$ cat config.mk
export PLATFORM = ihp-sg13g2
export DESIGN_NAME = layer_hit_injector
export DESIGN_NICKNAME = d
export VERILOG_FILES = /design/src/rtl/layer_hit_injector.sv
export SDC_FILE = /design/constraint.sdc
export NUM_CORES = 1
export LEC_CHECK = 0
export ABC_AREA = 1
export BUFFER_PORTS_ARGS = -buffer_cell sg13g2_buf_2
export CAP_MARGIN = 20
export CORE_ASPECT_RATIO = 0.5
export CORE_MARGIN = 30
export CORE_UTILIZATION = 48
export CTS_CLUSTER_DIAMETER = 50
export DETAILED_ROUTE_END_ITERATION = 16
export PLACE_DENSITY = 0.74
export SYNTH_ARGS = -nofsm -noshare
export SYNTH_HDL_FRONTEND = slang
export SYNTH_SLANG_ARGS = --single-unit
$ cat constraint.sdc
create_clock -name clk -period 2.1 [get_ports clk]
set_clock_uncertainty 0.05 [all_clocks]
set_input_delay 0.105 -clock clk [delete_from_list [all_inputs] [get_ports clk]]
set_output_delay 0.105 -clock clk [all_outputs]
set_load 0.01 [all_outputs]
$ cat src/rtl/layer_hit_injector.sv
// Test-pattern transmitter: replays six loaded 64-bit layer patterns as timed pulses
// with programmable delay, width, inter-layer skew and burst repetition.
//
// state | meaning
// IDLE  | waiting for start; pattern registers writable
// DELAY | counting down the start delay
// PULSE | phase counter t sweeps every layer window of one burst
// GAP   | idle cycles between bursts
module layer_hit_injector #(
    parameter int LYW = 64
) (
    input  logic           clk,
    input  logic           rst_n,
    input  logic           cfg_wr,
    input  logic [2:0]     cfg_layer,
    input  logic [LYW-1:0] cfg_data,
    input  logic [7:0]     delay,
    input  logic [3:0]     width,
    input  logic [2:0]     skew,
    input  logic [3:0]     repeat_cnt,
    input  logic [7:0]     gap,
    input  logic           inj_start,
    input  logic           trig_stop,
    output logic [LYW-1:0] ly0,
    output logic [LYW-1:0] ly1,
    output logic [LYW-1:0] ly2,
    output logic [LYW-1:0] ly3,
    output logic [LYW-1:0] ly4,
    output logic [LYW-1:0] ly5,
    output logic           busy,
    output logic           done
);

    localparam int NLY = 6;

    typedef enum logic [1:0] {IDLE, DELAY, PULSE, GAP} state_t;

    state_t         state, state_nx;
    logic [7:0]     cnt, cnt_nx;
    logic [5:0]     t, t_nx;
    logic [3:0]     burst, burst_nx;
    logic           done_nx;
    logic           start_acc;

    logic [3:0]     sh_w;
    logic [3:0]     sh_rep;
    logic [2:0]     sh_skew;
    logic [7:0]     sh_gap;
    logic [6:0]     span_last;

    logic [LYW-1:0] pat   [NLY];
    logic [LYW-1:0] ly_q  [NLY];
    logic [LYW-1:0] ly_nx [NLY];

    // Last phase of a burst: layer 5 window closes at 5*skew + w - 1.
    assign span_last = 7'(5 * int'(sh_skew)) + 7'(sh_w) - 7'd1;

    always_ff @(posedge clk or negedge rst_n) begin
        if (!rst_n) begin
            state   <= IDLE;
            cnt     <= '0;
            t       <= '0;
            burst   <= '0;
            done    <= 1'b0;
            sh_w    <= '0;
            sh_rep  <= '0;
            sh_skew <= '0;
            sh_gap  <= '0;
            for (int k = 0; k < NLY; k++) begin
                pat[k]  <= '0;
                ly_q[k] <= '0;
            end
        end else begin
            state <= state_nx;
            cnt   <= cnt_nx;
            t     <= t_nx;
            burst <= burst_nx;
            done  <= done_nx;
            for (int k = 0; k < NLY; k++) begin
                ly_q[k] <= ly_nx[k];
                if (cfg_wr && state == IDLE && cfg_layer == 3'(k))
                    pat[k] <= cfg_data;
            end
            if (start_acc) begin
                sh_w    <= (width == 4'd0) ? 4'd1 : width;
                sh_rep  <= repeat_cnt;
                sh_skew <= skew;
                sh_gap  <= gap;
            end
        end
    end

    always_comb begin
        state_nx  = state;
        cnt_nx    = cnt;
        t_nx      = t;
        burst_nx  = burst;
        done_nx   = 1'b0;
        start_acc = 1'b0;

        case (state)
            IDLE: begin
                if (inj_start && !trig_stop) begin
                    start_acc = 1'b1;
                    state_nx  = DELAY;
                    cnt_nx    = delay;
                    t_nx      = '0;
                    burst_nx  = '0;
                end
            end
            DELAY: begin
                if (cnt == 8'd0) begin
                    state_nx = PULSE;
                    t_nx     = '0;
                end else begin
                    cnt_nx = cnt - 8'd1;
                end
            end
            PULSE: begin
                if ({1'b0, t} == span_last) begin
                    t_nx = '0;
                    if (burst == sh_rep) begin
                        state_nx = IDLE;
                        done_nx  = 1'b1;
                    end else begin
                        burst_nx = burst + 4'd1;
                        // gap=0 chains straight into the next burst so pulses can merge
                        if (sh_gap == 8'd0) begin
                            state_nx = PULSE;
                        end else begin
                            state_nx = GAP;
                            cnt_nx   = sh_gap - 8'd1;
                        end
                    end
                end else begin
                    t_nx = t + 6'd1;
                end
            end
            GAP: begin
                if (cnt == 8'd0) begin
                    state_nx = PULSE;
                    t_nx     = '0;
                end else begin
                    cnt_nx = cnt - 8'd1;
                end
            end
            default: state_nx = IDLE;
        endcase

        if (state != IDLE && trig_stop) begin
            state_nx = IDLE;
            done_nx  = 1'b0;
        end

        // Outputs are registered, so the window is evaluated on the next phase value.
        for (int k = 0; k < NLY; k++) begin
            ly_nx[k] = '0;
            if (state_nx == PULSE
                && {1'b0, t_nx} >= 7'(k * int'(sh_skew))
                && {1'b0, t_nx} <  7'(k * int'(sh_skew)) + 7'(sh_w))
                ly_nx[k] = pat[k];
        end
    end

    assign busy = (state != IDLE);
    assign ly0  = ly_q[0];
    assign ly1  = ly_q[1];
    assign ly2  = ly_q[2];
    assign ly3  = ly_q[3];
    assign ly4  = ly_q[4];
    assign ly5  = ly_q[5];

endmodule

### Yosys cells after proc, flatten, opt, wreduce, memory -nomap -nowiden

Cells that the tools add are included.

| storage, ports and cells | value |
|---|---|
| bits in latches | 0 |
| memory bits (writable) | 0 |
| output and inout bits | 386 |
| input port bits | 99 |
| memory bits (read-only) | 0 |
| bits in registers | 808 |
| memories | 0 |
| logic and storage cells | 127 |

| operators by class | value |
|---|---|
| shift operators | 0 |
| add/subtract/negate cells | 10 |
| eq/ne operators | 16 |
| multiply operators | 2 |
| bitwise operators | 0 |
| divide/modulo/power cells | 0 |
| mux-type cells | 34 |
| $lt $le $gt $ge | 12 |
| reduce and logical (&&, ||, !) cells | 32 |

Operators by type and width:

| kind | number |
|---|---|
| two-way mux 64 bit | 6 |
| two-way mux 8 bit | 5 |
| one-hot mux 8 bit (3 select lines) | 1 |
| logical AND 1 bit | 21 |
| two-way mux 6 bit | 3 |
| one-hot mux 6 bit (3 select lines) | 1 |
| logical NOT 8 bit | 2 |
| two-way mux 4 bit | 4 |
| subtractor 8 x 1 -> 8 bit (second input constant) | 2 |
| greater-or-equal comparator 6 x 7 -> 1 bit | 2 |
| adder 5 x 4 -> 6 bit | 2 |
| less-than comparator 6 x 5 -> 1 bit | 2 |
| less-than comparator 6 bit | 2 |
| two-way mux 2 bit | 5 |
| != test 2 bit (second input constant) | 4 |
| one-hot mux 4 bit (2 select lines) | 1 |
| adder 6 x 4 -> 7 bit | 1 |
| equality test 6 x 7 -> 1 bit | 1 |
| less-than comparator 6 x 7 -> 1 bit | 1 |
| two-way mux 1 bit | 7 |
| subtractor 7 x 1 -> 7 bit (second input constant) | 1 |
| adder 6 x 1 -> 6 bit (second input constant) | 1 |
| equality test 2 bit (second input constant) | 3 |
| equality test 3 x 2 -> 1 bit (second input constant) | 2 |
| 24 further kinds | 26 |

### Logic depth before layout (Yosys ltp)

Gate-level depths: netlist (run 1).

| depth | value |
|---|---|
| depth in word-level cells | 11 |
| gate-level depth with buffers | 31 |
| gate-level depth less buffers | 27 |

### Worst setup path after synthesis (run 1)

No wires, ideal clock.

| timing | value |
|---|---|
| path type | reg-to-reg |
| start | register sh_skew[1] |
| end | register ly_q, in the netlist ly1[10] |
| data required time | 1.932 ns |
| library setup time | 0.118 ns |
| buffers on the path | 5 |
| setup slack | -0.200 ns |
| cell stages (with the launch flop) | 25 |
| data arrival time | 2.132 ns |
| clock period less this slack | 2.300 ns |
| cell sequence | dfrbpq_1 buf_16 inv_2 nand2_2 nand2_2 xnor2_1 nand2_2 nand3b_1 nand2_2 nand2_1 xnor2_1 nor2_2 nor2b_2 nor2_2 nand3_1 nand2_2 buf_8 buf_16 nor2_1 o21ai_1 a21oi_1 nand3_1 buf_8 buf_16 nor2b_2 |

RTL lines:

| item | line | text |
|---|---|---|
| from (decl) | 47 | `logic [2:0] sh_skew;` |
| from (signal assigned) | 87 | `sh_skew <= skew;` |
| to (signal, indexed assignment) | 80 | `ly_q[k] <= ly_nx[k];` |
| to (decl) | 52 | `logic [LYW-1:0] ly_q [NLY];` |

### Worst setup path after layout (run 1)

| timing | value |
|---|---|
| start | register sh_skew[0] |
| end | register t[0] |

| between the ends | value |
|---|---|
| cells in the longest elaborated chain, start to end | 6 |

RTL lines:

| item | line | text |
|---|---|---|
| multiplier 3 x 3 -> 6 bit | 56 | `assign span_last = 7'(5 * int'(sh_skew)) + 7'(sh_w) - 7'd1;` |
| adder 6 x 4 -> 7 bit | 56 |  |
| subtractor 7 x 1 -> 7 bit | 56 |  |
| equality test 6 x 7 -> 1 bit | 120 | `if ({1'b0, t} == span_last) begin` |
| two-way mux 6 bit | 120 |  |
| one-hot mux 6 bit (3 select lines) | 101 | `case (state)` |
| net t_nx[0] | 40 | `logic [5:0] t, t_nx;` |
| to (signal assigned) | 76 | `t <= t_nx;` |
| to (decl) | 40 |  |

The timed path passes the listed nets, and every way through them passes these cells.
A chain may end at the register's enable or synchronous reset.

==> flow_metrics.env, run 1 <==
export IMPL_comb_power_share=0.185
export IMPL_fp_dieW_um=556
export IMPL_area_growth_pct=29.4
export IMPL_ant_nets=0
export IMPL_synth_top_area_share=0.669
export IMPL_swShare=0.202
export IMPL_stdcell_area_um2=76500
export IMPL_layout_nets=3986
export IMPL_fin_crit_sh=1.32
export IMPL_status="finished, violations left"
export IMPL_fmax_ghz=0.362
export IMPL_wire_per_inst_um=34.8
export IMPL_ios=485
export IMPL_place_congestion=0.489
export IMPL_seqPwrFrac=0.543
export IMPL_grt_pass1_wl_um=192000
export IMPL_p_leak_nw=3590
export IMPL_synth_seq_cells=808
export IMPL_antennaDiodeCount=0
export IMPL_grt_max_degree=17
export IMPL_crit_path_frequent_cell="buf_1"
export IMPL_relSlewSlack=0.818
export IMPL_num_rows=65
export IMPL_whs_ns=0.0342
export IMPL_mostFrequentLayoutCell="dfrbpq_1"
export IMPL_dpl_cell_area_um2=66000
export IMPL_fanout_violations=1
export IMPL_fin_ws_ns=-0.663
export IMPL_port_buffers=484
export IMPL_syn_num_nets=2889
export IMPL_ys_warn_count=1
export IMPL_firstDrtPassIters=5
export IMPL_grt_ovfl_total=0
export IMPL_drv_cap=0
export IMPL_clk_path_buf_depth=3
export IMPL_drive_gt1_frac=0.332
export IMPL_start_util=0.485
export IMPL_rsz0062_at_grt="yes"
export IMPL_syn_avg_cell_area_um2=21.2
export IMPL_die_area_um2=171000
export IMPL_ys_types=37
export IMPL_p_sw_w=0.0101
export IMPL_synth_seq_area_share=0.669
export IMPL_ir_drop_mv=19.5
export IMPL_place_inst=3632
export IMPL_grt_pass1_vias=23300
export IMPL_power_frac_clock=0.272
export IMPL_synth_top_area_cell="dfrbpq_1"
export IMPL_powerDensity_nw_per_um2=656
export IMPL_crit_type="reg2reg"
export IMPL_viasPerCell=6.28
export IMPL_slowest_delay_ns=0.19
export IMPL_violations="max-fanout violations, negative setup slack"
export IMPL_core_area_um2=122000
export IMPL_drt_total_wl_um=136000
export IMPL_grt_util_all_layers=0.0967
export IMPL_nWellTaps=0
export IMPL_final_cell_mix="dfrbpq_1, buf_2, nand2_1, buf_1, o21ai_1"
export IMPL_cp_max_fo=8
export IMPL_worstPathArrival_ns=2.93
export IMPL_h_tree_depth=4
export IMPL_hp_class="in2reg"
export IMPL_cts_tree="built"
export IMPL_endpoint_kind="flop"
export IMPL_die_h_um=308
export IMPL_p_int_w=0.0401
export IMPL_worstSkewPairLatency_ns=0.34
export IMPL_drc=0
export IMPL_antenna_found_initial=0
export IMPL_required_ns=2.27
export IMPL_clkTransAtPathRegs_ns=0.02
export IMPL_dpl_hpwl_um=101000
export IMPL_finalCriticalPeriod_ns=2.76
export IMPL_fin_cells=3902
export IMPL_cp_start_kind="flop"
export IMPL_cts_buffers=121
export IMPL_worstMarginPinSlew_ns=0.455
export IMPL_cp_slowest_cell="dfrbpq_2"
export IMPL_drt_iter0_drc=1606
export IMPL_synthCells=2790
export IMPL_final_util=0.628
export IMPL_tritoncts_num_sinks=808
export IMPL_drv_slew=0
export IMPL_via_count=24500
export IMPL_syn_area_um2=59100
export IMPL_synthTopCellsByArea="dfrbpq_1, o21ai_1, nand2_1, nor2b_2, buf_16"
export IMPL_hold_viol_final=0
export IMPL_cts_root_buf="buf_16"
export IMPL_setup_violations=396
==> power groups by stage <==
stage / clock network (W) / logic, W / registers [W]
CTS: 0.0137 / 0.00876 / 0.0272
finish: 0.0136 / 0.00930 / 0.0273
detailed placement: 0 / 0.00774 / 0.0273
floorplan: 0 / 0.00604 / 0.0269
global route: 0.0142 / 0.0101 / 0.0275
global placement: 0 / 0.00750 / 0.0273
==> timing repair <==
| item | CTS | global route |
|---|---|---|
| resized for setup | 228 | 70 |
| hold endpoints to repair | 71 | 0 |
| hold buffers | 46 | 0 |
| setup endpoints to repair | 385 | 463 |
| setup buffers | 60 | 32 |
| pin swaps | 56 | 27 |
| cloned | 0 | 0 |
==> layout make-up <==
type / count / area (µm²)
multi-input combinational: 1547 / 15500
clock inverter: 4 / 27.2
timing repair buffer: 1151 / 13900
inverter: 258 / 1470
sequential: 808 / 39600
clock buffer: 134 / 5990
fill: 5327 / 45300
==> per-layer routing <==
layer   GRT usage  wire (µm)
Metal3      0.109      42100
Metal5          0         33
Metal4    0.00690       8650
Metal2      0.292      84900
==> flip-flops by register name, indices dropped and copies added (netlist names), 6 cells and up <==
| register | count |
|---|---|
| pat | 384 |
| ly3 | 64 |
| ly5 | 64 |
| cnt | 8 |
| ly4 | 64 |
| ly0 | 64 |
| sh_gap | 8 |
| t | 6 |
| ly1 | 64 |
| ly2 | 64 |
==> per-stage QoR <==
step           setup WS, ns  total power (W)  setup TNS (ns)
6_report             -0.663           0.0502         -188.44
5_1_grt              -0.859           0.0518         -286.92
4_1_cts              -0.485           0.0496         -157.93
3_5_place_dp         -0.660           0.0351         -174.60
3_3_place_gp         -0.513           0.0348         -153.62
2_1_floorplan        -0.159           0.0329          -54.18
==> path summary, 6_finish.rpt <==
path                                         from  slack, ns  cells past startpoint                  end
max                        sh_skew[0]$_DFFE_PN0P_      -0.66                     33       t[0]$_DFF_PN0_
min                                  cfg_data[35]       0.03                      3  pat[99]$_DFFE_PN0P_
max reg2reg                sh_skew[0]$_DFFE_PN0P_      -0.66                     33       t[0]$_DFF_PN0_
min reg2reg                  pat[383]$_DFFE_PN0P_       0.22                      1    ly0[63]$_DFF_PN0_
max in group asynchronous                   rst_n       0.81                      6    ly4[12]$_DFF_PN0_
min in group asynchronous                   rst_n       0.32                      2    ly0[26]$_DFF_PN0_
==> worst max-delay path: cells and delay by family, from the launching register on <==
kind,cells,cell delay [ns]
AND/OR/NAND/NOR,9,0.65
buffers and inverters,22,1.56
AO/OA/AOI/OAI,1,0.08
flip-flops,1,0.19
XOR/XNOR,1,0.12
==> cells by family (layout without fill, tap and decap cells) <==
group / count (synthesis) / in the layout / share of synthesized area
AND/OR/NAND/NOR: 1039 / 1039 / 0.170
buffers and inverters: 435 / 1547 / 0.0778
AO/OA/AOI/OAI: 469 / 469 / 0.0729
XOR/XNOR: 26 / 26 / 0.00638
multiplexers: 13 / 13 / 0.00399
flip-flops: 808 / 808 / 0.669
==> synth_stat cells <==
cell type    n
dfrbpq_1   808
nand2_1    478
o21ai_1    415
inv_1      248
nor2b_2    241
buf_1      102
nor3_2      77
nor3_1      59
nor2_1      58
buf_8       37
nand2_2     37
a21oi_1     36
nand3_1     33
buf_16      32
nor2b_1     26
xnor2_1     20
mux2_1      13
a22oi_1      9
nand2b_1     8
and3_1       6
xor2_1       6
inv_4        5
nor4_1       5
a21o_1       4
a221oi_1     3
buf_2        3
buf_4        3
inv_2        3
nor2_2       3
a21oi_2      2
inv_8        2
nand2b_2     2
nand3b_1     2
and2_1       1
nand4_1      1
nor4_2       1
or2_1        1
Power figures use the tool's default switching activity.
==> inputs of run 2 (changes only) <==
- TNS_END_PERCENT: unset -> 50
==> run 2 against run 1 <==
The run still ends with max-fanout violations, negative setup slack unresolved. Sequential share of layout area grew 0.20 points. First-iteration DRC count grew 13%. Final cell count grew 0.28%. Global-route usage grew 0.12 points. Via count shrank 0.17%. Die area is the same. Critical path depth shrank 9. Highest routed layer unchanged.
==> flow_metrics.env, run 2 (synthesized netlist as in run 1, its figures left out) <==
export IMPL_status="finished, violations left"
export IMPL_violations="max-fanout violations, negative setup slack"
export IMPL_wire_per_inst_um=35.3
export IMPL_num_rows=65
export IMPL_largest_register="pat"
export IMPL_grt_util_all_layers=0.0980
export IMPL_fin_ws_ns=-0.607
export IMPL_drive_gt1_frac=0.328
export IMPL_drv_cap=0
export IMPL_rsz0062_at_grt="yes"
export IMPL_tritoncts_num_sinks=808
export IMPL_fmax_ghz=0.369
export IMPL_relSlewSlack=0.862
export IMPL_viasPerCell=6.26
export IMPL_final_util=0.626
export IMPL_cts_tree="built"
export IMPL_core_area_um2=122000
export IMPL_layout_nets=3997
export IMPL_fanout_violations=1
export IMPL_cp_start_kind="flop"
export IMPL_grt_pass1_vias=23400
export IMPL_via_count=24500
export IMPL_final_cell_mix="dfrbpq_1, buf_2, nand2_1, buf_1, o21ai_1"
export IMPL_grt_ovfl_total=0
export IMPL_cp_cell_sequence="buf_8, xor2_1, nand2_2, buf_1, nand3_1, nand2_2, xnor2_1, buf_1, nand2_2, nand2b_2, nand3_1, nand3_1, nand3_1, nand3_1, nand2b_2, nand3_1, buf_1, inv_2, o21ai_1, nand3b_1, buf_4, buf_16, buf_16, nor2b_2"
export IMPL_antennaDiodeCount=0
export IMPL_mostFrequentLayoutCell="dfrbpq_1"
export IMPL_grt_max_degree=17
export IMPL_slowest_delay_ns=0.20
export IMPL_fp_dieW_um=556
export IMPL_fin_crit_sh=1.29
export IMPL_antenna_found_initial=0
export IMPL_crit_type="reg2reg"
export IMPL_cts_buffers=120
export IMPL_drt_iter0_drc=1815
export IMPL_setup_violations=387
export IMPL_clk_path_buf_depth=3
export IMPL_setup_tns_ns=-207.26
export IMPL_hp_class="in2reg"
export IMPL_endpoint_kind="flop"
export IMPL_multiInputGateArea_um2=15500
export IMPL_hold_viol_final=0
export IMPL_crit_path_frequent_cell="nand3_1"
export IMPL_num_fill_cells=5347
export IMPL_cp_max_fo=8
export IMPL_ios=485
export IMPL_h_tree_depth=4
export IMPL_start_util=0.485
export IMPL_seqCellArea_um2=39600
export IMPL_ant_nets=0
export IMPL_required_ns=2.25
export IMPL_cp_slowest_cell="dfrbpq_2"
export IMPL_p_leak_nw=3600
export IMPL_cts_root_buf="buf_16"
export IMPL_ir_drop_mv=23.3
export IMPL_port_buffers=484
export IMPL_powerDensity_nw_per_um2=653
export IMPL_largest_register_ffs=384
export IMPL_grt_pass1_wl_um=194000
export IMPL_worstMarginPinSlew_ns=0.346
export IMPL_dpl_hpwl_um=102000
export IMPL_clkTransAtPathRegs_ns=0.03
export IMPL_die_h_um=308
export IMPL_worstPathArrival_ns=2.86
export IMPL_nWellTaps=0
export IMPL_drc=0
export IMPL_finalCriticalPeriod_ns=2.71
export IMPL_die_area_um2=171000
export IMPL_place_congestion=0.485
export IMPL_firstDrtPassIters=7
export IMPL_worstSkewPairLatency_ns=0.35
export IMPL_area_growth_pct=28.9
export IMPL_drv_slew=0
export IMPL_drt_total_wl_um=138000
==> run 2: cell count changes in the layout (fill, tap and decap cells not counted), sizes merged <==
cell / delta
inv: +4
buf: -7
dlygate4sd3: +14
==> run 2: metal layers <==
metal / share of wire / GRT usage / routed length (µm)
Metal2: 0.63 / 0.295 / 87400
Metal3: 0.31 / 0.112 / 43000
Metal4: 0.056 / 0.00551 / 7730
Metal5: 0.00028 / 0 / 39
==> run 2: layout make-up <==
cell class,count,share of cell area
sequential,808,0.519
timing repair buffer,1163,0.180
clock buffer,129,0.0768
clock inverter,8,0.000762
multi-input combinational,1547,0.204
inverter,258,0.0193
==> run 2: worst paths after layout <==
| kind | start | end | slack [ns] | cells after the start |
|---|---|---|---|---|
| worst max-delay path | sh_skew[0]$_DFFE_PN0P_ | ly0[52]$_DFF_PN0_ | -0.61 | 24 |
| worst min-delay path | cfg_data[43] | pat[235]$_DFFE_PN0P_ | 0.04 | 3 |
| worst max register to register | sh_skew[0]$_DFFE_PN0P_ | ly0[52]$_DFF_PN0_ | -0.61 | 24 |
| worst min register to register | pat[320]$_DFFE_PN0P_ | ly0[0]$_DFF_PN0_ | 0.22 | 1 |
| max in group asynchronous | rst_n | ly0[55]$_DFF_PN0_ | 1.12 | 5 |
| min in group asynchronous | rst_n | sh_rep[0]$_DFFE_PN0P_ | 0.18 | 2 |
==> run 2: worst max-delay path: cells and delay by family (launching register included) <==
kind	cells	cell delay (ns)
simple gates	13	1.29
buf+inv	8	0.68
xor+xnor	2	0.22
flops	1	0.20
compound gates	1	0.12
==> run 2: repair_timing <==
action | CTS | global route
resized for setup | 152 | 172
pin swaps | 31 | 55
endpoints found under the setup margin | 385 | 397
endpoints found under the hold margin | 128 | 1
cloned | 0 | 0
hold buffers | 59 | 1
setup buffers | 83 | 25
==> run 2: power by group <==
group | internal, W | switching (W) | total, W
Combinational | 0.00479 | 0.00424 | 0.00903
Sequential | 0.0259 | 0.00135 | 0.0273
Clock | 0.00892 | 0.00452 | 0.0134
Total | 0.0396 | 0.0101 | 0.0498
==> run 2: per-stage QoR <==
step	cells	setup slack, ns	total power, W	hold WS [ns]	area [µm²]
floorplan	2790	-0.159	0.0329	0.116	59100
global placement	3634	-0.490	0.0347	0.212	65500
detailed placement	3634	-0.548	0.0350	0.209	65500
CTS	3909	-0.468	0.0492	0.000669	74400
global route	3913	-0.809	0.0513	0.00208	76200
finish	3913	-0.607	0.0498	0.0379	76200
==> inputs of run 3 (changes only) <==
- CORE_UTILIZATION: 48 -> 35
- CTS_BUF_LIST: unset -> sg13g2_buf_2 sg13g2_buf_4 sg13g2_buf_8
- PLACE_DENSITY: 0.74 -> unset
==> run 3 against run 2 <==
The flow still finishes with violations (max-fanout violations, negative setup slack). Final cell count increased by 1.6%. Sequential share of layout area increased by 1.9 points. First-iteration DRC count decreased by 20%. Worst setup slack got worse by 0.011 ns. Critical path type unchanged. Critical endpoint is now ly5[25]$_DFF_PN0_. Largest power group unchanged.
==> flow_metrics.env, run 3 (synthesized netlist as in run 1, its figures left out) <==
export IMPL_fmax_ghz=0.368
export IMPL_route_layer_metal2_wl_um=89200
export IMPL_num_rows=76
export IMPL_port_buffers=484
export IMPL_p_leak_nw=6400
export IMPL_grt_util_all_layers=0.0756
export IMPL_powerDensity_nw_per_um2=610
export IMPL_antenna_found_initial=0
export IMPL_crit_type="reg2reg"
export IMPL_area_growth_pct=24.4
export IMPL_layout_nets=4045
export IMPL_die_h_um=351
export IMPL_setup_violations=387
export IMPL_grt_pass1_vias=23200
export IMPL_nWellTaps=0
export IMPL_dpl_hpwl_um=109000
export IMPL_fin_ws_ns=-0.618
export IMPL_final_util=0.441
export IMPL_largest_register_ffs=384
export IMPL_drive_gt1_frac=0.325
export IMPL_cts_tree="built"
export IMPL_cp_slowest_cell="dfrbpq_2"
export IMPL_start_util=0.354
export IMPL_dp_slack_ns=-0.761
export IMPL_drv_cap=0
export IMPL_drt_total_wl_um=139000
export IMPL_clk_path_buf_depth=3
export IMPL_grt_max_degree=17
export IMPL_r2r_slack_ns=-0.62
export IMPL_hp_start="cfg_data[12]"
export IMPL_cts_root_buf="buf_8"
export IMPL_viasPerCell=6.00
export IMPL_hold_depth=3
export IMPL_hp_class="in2reg"
export IMPL_ant_nets=0
export IMPL_firstDrtPassIters=5
export IMPL_critPathTopFamily="buffers and inverters"
export IMPL_worstPathArrival_ns=2.93
export IMPL_wire_per_inst_um=35.0
export IMPL_relSlewSlack=0.873
export IMPL_core_area_um2=167000
export IMPL_crit_path_frequent_cell="buf_1"
export IMPL_cp_max_fo=8
export IMPL_hold_viol_final=0
export IMPL_r2r_start="sh_skew[0]$_DFFE_PN0P_"
export IMPL_status="finished, violations left"
export IMPL_fanout_violations=1
export IMPL_rsz0062_at_grt="yes"
export IMPL_cp_start_kind="flop"
export IMPL_wl_metal4_um=6190
export IMPL_tritoncts_num_sinks=808
export IMPL_worstSkewPairLatency_ns=0.40
export IMPL_ir_drop_mv=15.8
export IMPL_grt_ovfl_total=0
export IMPL_holdPathEnd="pat[12]$_DFFE_PN0P_"
export IMPL_violations="max-fanout violations, negative setup slack"
export IMPL_worst_r2r_endpoint="ly5[25]$_DFF_PN0_"
export IMPL_wl_metal3_um=43600
export IMPL_die_area_um2=225000
export IMPL_required_ns=2.32
export IMPL_ios=485
export IMPL_setup_tns_ns=-192.64
export IMPL_final_cell_mix="dfrbpq_1, buf_2, nand2_1, buf_1, o21ai_1"
export IMPL_fp_dieW_um=641
export IMPL_drt_iter0_drc=1453
export IMPL_stdcell_area_um2=73600
export IMPL_slowest_delay_ns=0.20
export IMPL_worstMarginPinSlew_ns=0.319
export IMPL_clkTransAtPathRegs_ns=0.03
export IMPL_endpoint_kind="flop"
export IMPL_drc=0
export IMPL_place_congestion=0.460
export IMPL_h_tree_depth=4
export IMPL_largest_register="pat"
export IMPL_antennaDiodeCount=0
export IMPL_drv_slew=0
export IMPL_mostFrequentLayoutCell="dfrbpq_1"
export IMPL_fin_crit_sh=1.29
export IMPL_grt_pass1_wl_um=193000
export IMPL_via_count=23900
export IMPL_finalCriticalPeriod_ns=2.72
export IMPL_dpl_cell_area_um2=65700
export IMPL_r2r_cells=32
export IMPL_cts_buffers=125
export IMPL_num_fill_cells=9491
export IMPL_critPathBufInv=21
## run 3: changes by cell type in the layout (fill, tap and decap cells not counted), moves of 8 or more
cell | before | now
nor3_2 | 129 | 112
buf_1 | 429 | 450
nor3_1 | 7 | 24
dlygate4sd3_1 | 60 | 71
nand2_1 | 461 | 453
buf_8 | 51 | 191
nand2_2 | 54 | 62
buf_4 | 11 | 22
buf_16 | 204 | 61
## run 3: layer usage
metal	share of wire	global-route usage
Metal4	0.045	0.00297
Metal2	0.64	0.228
Metal3	0.31	0.0874
Metal5	0	0
## run 3: what timing repair did
item / CTS / global route
setup buffers: 66 / 57
pin swaps: 37 / 98
hold buffers: 66 / 5
resized for setup: 141 / 151
hold endpoints to repair: 196 / 7
endpoints found under the setup margin: 386 / 447
## run 3: final cells by class
class / count / area, µm² / area share
timing repair buffer: 1206 / 13800 / 0.188
sequential: 808 / 39600 / 0.538
clock buffer: 133 / 3140 / 0.0427
multi-input combinational: 1547 / 15400 / 0.209
clock inverter: 22 / 158 / 0.00215
inverter: 258 / 1470 / 0.0200
## run 3: metrics by stage
step	total power, W	std cells	hold slack [ns]
after floorplan	0.0329	2790	0.116
after global placement	0.0348	3643	0.208
after detailed placement	0.0351	3645	0.211
after CTS	0.0442	3923	0.00127
after global routing	0.0465	3974	0.000102
final	0.0448	3974	0.0380
## run 3: worst max path at each step
stage                           startpoint                end  slack (ns)  depth (start not counted)
floorplan           sh_skew[1]$_DFFE_PN0P_  ly0[10]$_DFF_PN0_       -0.16                         23
global placement    sh_skew[2]$_DFFE_PN0P_  ly1[13]$_DFF_PN0_       -0.59                         21
detailed placement  sh_skew[0]$_DFFE_PN0P_  ly1[42]$_DFF_PN0_       -0.76                         26
CTS                 sh_skew[0]$_DFFE_PN0P_  ly3[20]$_DFF_PN0_       -0.53                         26
global route        sh_skew[0]$_DFFE_PN0P_  ly5[14]$_DFF_PN0_       -0.92                         31
finish              sh_skew[0]$_DFFE_PN0P_  ly5[25]$_DFF_PN0_       -0.62                         32
## run 3: report_power, final
group          total [W]  internal (W)  switching (W)
Combinational    0.00908       0.00493        0.00415
Clock            0.00853       0.00470        0.00382
Sequential        0.0272        0.0259        0.00133
Total             0.0448        0.0355        0.00931
## run 3: tightest hold or removal path: stages
cell,delay [ns]
buf_2,0.06
inv_1,0.18
o21ai_1,0.10
